==> src/rtl/rv32i_pkg.sv <==
// Shared rv32i definitions: datapath width, the canonical NOP and the fetch-queue entry.
package rv32i_pkg;

   localparam int XLEN = 32;
   localparam logic [XLEN-1:0] NOP_INSTR = 32'h0000_0013;

   typedef struct packed {
      logic [XLEN-1:0] pc;
      logic [XLEN-1:0] instr;
      logic            filled;
   } fetch_entry_t;

endpackage

==> src/rtl/fetch_queue.sv <==
// In-order circular fetch queue: entries are allocated with a PC, filled in order
// with the returned instruction, and popped from the head. clr_i empties it.
module fetch_queue
   import rv32i_pkg::*;
#(
   parameter int DEPTH = 2
) (
   input  logic                       clk,
   input  logic                       rst,
   input  logic                       clr_i,
   input  logic                       alloc_i,
   input  logic [XLEN-1:0]            alloc_pc_i,
   input  logic                       fill_i,
   input  logic [XLEN-1:0]            fill_instr_i,
   input  logic                       pop_i,
   output fetch_entry_t               head_o,
   output logic [$clog2(DEPTH+1)-1:0] count_o,
   output logic [$clog2(DEPTH+1)-1:0] nfilled_o
);

   localparam int PW = $clog2(DEPTH);
   localparam int CW = $clog2(DEPTH + 1);

   fetch_entry_t    mem_q [DEPTH];
   logic [PW-1:0]   head_q, tail_q, fptr_q;
   logic [CW-1:0]   count_q, nfill_q;

   function automatic logic [PW-1:0] inc(input logic [PW-1:0] p);
      return (p == PW'(DEPTH - 1)) ? '0 : p + PW'(1);
   endfunction

   always_ff @(posedge clk) begin
      if (rst || clr_i) begin
         head_q  <= '0;
         tail_q  <= '0;
         fptr_q  <= '0;
         count_q <= '0;
         nfill_q <= '0;
         for (int i = 0; i < DEPTH; i++) mem_q[i] <= '0;
      end else begin
         if (pop_i) begin
            mem_q[head_q].filled <= 1'b0;
            head_q <= inc(head_q);
         end
         if (fill_i) begin
            mem_q[fptr_q].instr  <= fill_instr_i;
            mem_q[fptr_q].filled <= 1'b1;
            fptr_q <= inc(fptr_q);
         end
         // When full, the popped head slot is the one reallocated; this write wins.
         if (alloc_i) begin
            mem_q[tail_q] <= '{pc: alloc_pc_i, instr: NOP_INSTR, filled: 1'b0};
            tail_q <= inc(tail_q);
         end
         count_q <= count_q + CW'(alloc_i) - CW'(pop_i);
         nfill_q <= nfill_q + CW'(fill_i) - CW'(pop_i);
      end
   end

   assign head_o    = mem_q[head_q];
   assign count_o   = count_q;
   assign nfilled_o = nfill_q;

endmodule

==> src/rtl/fetch_unit.sv <==
// rv32i instruction-fetch stage: fetch PC, imem req/gnt/rvalid handshake, redirect
// draining. Optional FETCH_MISALIGN_EXC_EN traps misaligned redirect targets.
module fetch_unit
   import rv32i_pkg::*;
#(
   parameter logic [XLEN-1:0] RESET_PC    = 32'h0000_0000,
   parameter int              QUEUE_DEPTH = 2
) (
   input  logic            clk,
   input  logic            rst,
   input  logic            stall_f,
   input  logic            redirect_e,
   input  logic [XLEN-1:0] redirect_pc_e,
   output logic            imem_req,
   output logic [XLEN-1:0] imem_addr,
   input  logic            imem_gnt,
   input  logic            imem_rvalid,
   input  logic [XLEN-1:0] imem_rdata,
   output logic [XLEN-1:0] instr_f,
   output logic [XLEN-1:0] pc_f,
   output logic [XLEN-1:0] pcplus4_f,
   output logic            valid_f
`ifdef FETCH_MISALIGN_EXC_EN
   ,output logic           misaligned_f
`endif
);

   localparam int CW = $clog2(QUEUE_DEPTH + 1);
   // Back-to-back redirects can stack several queue-loads of stale responses.
   localparam int DW = CW + 4;

   logic [XLEN-1:0] pc_q, pc_d, tgt;
   logic [DW-1:0]   drop_q, drop_d;
   logic [CW-1:0]   count, nfilled;
   fetch_entry_t    head;
   logic            pop, grant, fill, halt;

`ifdef FETCH_MISALIGN_EXC_EN
   logic mis_q;
   assign tgt  = redirect_pc_e;
   assign halt = mis_q;

   always_ff @(posedge clk) begin
      if (rst)             mis_q <= 1'b0;
      else if (redirect_e) mis_q <= (tgt[1:0] != 2'b00);
   end
`else
   assign tgt  = redirect_pc_e & ~32'd3;
   assign halt = 1'b0;
`endif

   assign pop       = head.filled && !stall_f && !redirect_e;
   assign imem_req  = !rst && !redirect_e && !halt && ((count < CW'(QUEUE_DEPTH)) || pop);
   assign imem_addr = pc_q;
   assign grant     = imem_req && imem_gnt;
   assign fill      = imem_rvalid && (drop_q == '0) && !redirect_e;

   always_comb begin
      pc_d   = pc_q;
      drop_d = drop_q;
      if (redirect_e) begin
         pc_d   = tgt;
         // Everything granted but not yet returned is stale, except a response landing now.
         drop_d = drop_q + DW'(count) - DW'(nfilled) - DW'(imem_rvalid);
      end else begin
         if (grant) pc_d = pc_q + 32'd4;
         if (imem_rvalid && (drop_q != '0)) drop_d = drop_q - DW'(1);
      end
   end

   always_ff @(posedge clk) begin
      if (rst) begin
         pc_q   <= RESET_PC;
         drop_q <= '0;
      end else begin
         pc_q   <= pc_d;
         drop_q <= drop_d;
      end
   end

   fetch_queue #(.DEPTH(QUEUE_DEPTH)) u_queue (
      .clk          (clk),
      .rst          (rst),
      .clr_i        (redirect_e),
      .alloc_i      (grant),
      .alloc_pc_i   (pc_q),
      .fill_i       (fill),
      .fill_instr_i (imem_rdata),
      .pop_i        (pop),
      .head_o       (head),
      .count_o      (count),
      .nfilled_o    (nfilled)
   );

   always_comb begin
      valid_f   = head.filled;
      instr_f   = head.filled ? head.instr : NOP_INSTR;
      pc_f      = head.filled ? head.pc : '0;
      pcplus4_f = head.filled ? head.pc + 32'd4 : '0;
`ifdef FETCH_MISALIGN_EXC_EN
      misaligned_f = mis_q;
      if (mis_q) begin
         valid_f   = 1'b1;
         instr_f   = NOP_INSTR;
         pc_f      = pc_q;
         pcplus4_f = pc_q + 32'd4;
      end
`endif
   end

endmodule
==> config.mk <==
export PLATFORM = ihp-sg13g2
export DESIGN_NAME = fetch_unit
export DESIGN_NICKNAME = d
export VERILOG_FILES = /design/src/rtl/rv32i_pkg.sv /design/src/rtl/fetch_queue.sv /design/src/rtl/fetch_unit.sv
export SDC_FILE = /design/constraint.sdc
export NUM_CORES = 1
export LEC_CHECK = 0
export ABC_CLOCK_PERIOD_IN_PS = 2350
export BUFFER_PORTS_ARGS = -buffer_cell sg13g2_buf_2
export CAP_MARGIN = 0
export CORE_UTILIZATION = 57
export DETAILED_ROUTE_END_ITERATION = 10
export PLACE_DENSITY = 0.83
export SYNTH_ARGS = -nofsm -noshare
export SYNTH_HDL_FRONTEND = slang
export SYNTH_SLANG_ARGS = --single-unit
==> constraint.sdc <==
create_clock -name clk -period 2.35 [get_ports clk]
set_input_delay 0.705 -clock clk [delete_from_list [all_inputs] [get_ports clk]]
set_output_delay 0.705 -clock clk [all_outputs]
set_load 0.05 [all_outputs]
==> key figures <==
Floorplanning
  • Initial core utilization: 58.44%
  • Die height: 212.7 um
  • # IOs: 200
  • Die Wd: 212.7 um
  • N_taps: 0
  • Die area: 45240 um2
  • Cell Rows: 46
  • Core ar.: 30800 um2

CTS
  • Worst skew pair latency: 0.38 ns
  • CTS tree: done
  • Clk sinks: 170
  • Cts bufs inserted: 49
  • Clk slew on worst S/H paths: 0.03 ns
  • Clock Tree Buf Depth: 3
  • CTS H-tree lvls: 5
  • CTS root buffer: buf_8

Power
  • Comb pwr share: 11.0%
  • Pleak: 610.8 nW
  • Clk pwr share: 37.0%
  • PwrDens: 337.8 nW/um2
  • Sw frac: 19.86%
  • Int Pwr: 6.495 mW
  • Net Sw Power: 1.610 mW
  • Sequential share of power: 52.0%
  • Max IR drop VDD: 4083 uV

Yosys
  • Mapped Area: 18000 um2
  • Multiplexer area fraction after synthesis: 2.319%
  • Largest cells by area after synthesis: dfrbpq_1 (46%), nor2_1 (7.7%), nand2_1 (6.7%)
  • Synth Flop Type: dfrbpq_1
  • Largest family of logic cells by synthesized area: simple AND/OR/NAND/NOR gates
  • Count leader, synth: nor2_1
  • Simple-gate share of the synthesized area: 26.58%
  • Flops & latches, synth: 170
  • Post-Synthesis Cells: 1200
  • Synth cell types: 37
  • Syn Area/Cell: 15.00 um2
  • Synthesis Warnings: 1
  • Compound-Gate Fraction of Synth Area: 12.72%
  • Synth area leader: dfrbpq_1
  • Seq/Total Area, Yosys: 46.28%
  • Commonest cells in the netlist: nor2_1 (191), dfrbpq_1 (170), nand2_1 (165)
  • Share of the synthesized area in the top cell type: 46.28%
  • Xor/xnor share of the synthesized area: 5.163%

Timing
  • Setup WS post-layout: -0.4091 ns
  • Post-route minimum period: 2.759 ns
  • Hold violation total from the final report: 0
  • Max-fanout violation count: 1
  • Worst slew pin tran: 0.3314 ns
  • F_max: 0.3624 GHz
  • Finish-stage setup viols: 31
  • RSZ-0062 raised after global routing: true
  • Final Slew Violations: 0
  • Clk_skew: 0.01359 ns
  • Max_slew headroom: 86.78%
  • Fin crit share: 117.4%

Worst setup path
  • CP Class: reg -> out
  • WP data arrival: 2.05 ns
  • Capture point of the worst reg-to-reg path: u_queue.mem_q[1][27]
  • CP max FO: 8
  • CP Launch Type: register
  • Reg2reg setup slack: 0.25 ns
  • WP data required: 1.64 ns
  • Reg2reg path depth: 15
  • Crit path capture type: primary output

Worst hold path
  • Worst hold start: u_queue.mem_q[0][62]
  • Hold depth: 2
  • Hold crit path type: reg -> reg
  • Hold EP: u_queue.mem_q[0][62]

Drt
  • WL final: 43050 um
  • Vias/cell: 5.767
  • Drt first pass iters: 5
  • Routed len/inst: 25.47 um
  • DRC viols: 0
  • First DRT Iteration DRCs: 617
  • Vias: 9746
  • Final ANT Viol Nets: 0

Placed design
  • HPWL after detailed placement: 31640 um
  • RePlAce Congestion: 0.5395
  • Dpl cells: 1609
  • # port buffers: 191
  • Placement Setup Slack: -0.02430 ns

Cells and area
  • Fin nets: 1752
  • Area Growth Syn to Fin: 33.32%
  • Share of cells above drive strength 1: 20.24%
  • Number of fill cells: 1268
  • Finished Layout Cells: 1690
  • N_diodes: 0

Global route
  • Global-route wire length before repair: 64220 um
  • Vias in the first global route: 9600
  • Largest net degree at the start of global routing: 17
  • Initial antenna violation count: 0
  • Total grt overflow: 0
  • Overall Global Routing Usage: 12.06%

Flow run
  • Max_cap viols: 0

Run status
  • Status: finished with violations
  • Failing checks: max-fanout violations, negative setup slack
worst max-delay path, stage by stage, from the launching register on:
cell,delay [ns]
dfrbpq_2,0.26
buf_4,0.16
and3_1,0.14
a21o_1,0.12
nand4_1,0.20
nor4_2,0.18
buf_4,0.15
nand3_1,0.11
xnor2_1,0.17
nor2_2,0.09
buf_8,0.10
timing repair:
action                                  in CTS  in global routing
pin swaps                                   15                 16
hold buffers                                 0                  0
setup buffers                               13                 11
endpoints found under the setup margin      92                 92
resized for setup                           62                155
worst max path at each step:
stage | end | depth (start not counted) | startpoint
floorplan | pcplus4_f[29] | 8 | register
detailed placement | pcplus4_f[31] | 10 | register
global placement | instr_f[29] | 9 | register
finish | pcplus4_f[31] | 10 | register
global route | pcplus4_f[17] | 12 | register
CTS | pcplus4_f[31] | 11 | register
cells in the final DEF, fill, tap and decap left out, types with 9 or more instances in the layout:
cell type  count
a21o_1         9
a21oi_1       67
a22oi_1       75
and2_1        38
and3_1        13
buf_1        132
buf_16        16
buf_2        131
buf_4         60
buf_8         78
dfrbpq_1     169
inv_1         30
mux2_1        23
nand2_1      158
nand2b_1      19
nand3_1       26
nand4_1       17
nor2_1       166
nor2_2        27
nor2b_1       48
nor3_1        23
o21ai_1       70
tiehi        170
xnor2_1       46
xor2_1        18
power by group through the flow:
stage	registers [mW]	logic, mW	clock network, mW
after global placement	4.24	0.788	0
after global routing	4.22	0.975	3.14
final	4.21	0.893	3.00
after floorplan	4.24	0.591	0
after CTS	4.21	0.827	3.01
after detailed placement	4.24	0.809	0
metal layers:
metal   global-route usage (%)  vias up  routed length, um
Metal4                  0.1664        8               2274
Metal5                       0        -                 47
Metal1                       -     4952                  -
Metal3                   19.34      351              18490
Metal2                   29.82     4435              22240
layout make-up:
cell class	instances	area, um2	share of cell area (%)
Inverter	21	119.8	0.4991
Clock inverter	10	54.43	0.2269
Tie cell	176	1277	5.324
Multi-Input combinational cell	896	8629	35.96
Clock buffer	49	1504	6.269
Sequential cell	170	8330	34.72
Timing Repair Buffer	368	4079	17.00
cells by family (layout without fill, tap and decap cells):
family,count (synthesis),count (layout)
AO/OA/AOI/OAI,230,230
XOR/XNOR,64,64
flip-flops,170,170
buffers and inverters,132,448
AND/OR/NAND/NOR,579,579
multiplexers,23,23
other,2,176
per-stage QoR:
| step | power (mW) | hold slack, ns | util [%] | TNS, ns | area [um2] |
|---|---|---|---|---|---|
| final | 8.105 | 0.2911 | 77.91 | -7.606 | 23990 |
| after floorplan | 4.830 | 0.2701 | - | -0.01024 | 19270 |
| after detailed placement | 5.051 | 0.2852 | 68.45 | -0.03810 | 21080 |
| after CTS | 8.043 | 0.2924 | 74.84 | -15.59 | 23050 |
| after global placement | 5.024 | 0.2813 | 68.42 | 0 | 21070 |
| after global routing | 8.343 | 0.3162 | 77.91 | -15.26 | 23990 |
flip-flops by register name, summed over array words and instances, names as in the netlist, named ones only:
name / flops
u_queue.mem_q: 126
imem_addr: 30
drop_q: 6
u_queue.count_o: 2
u_queue.nfilled_o: 2
u_queue.fptr_q: 1
u_queue.head_q: 1
u_queue.tail_q: 1
(Power assumes the default switching activity.)
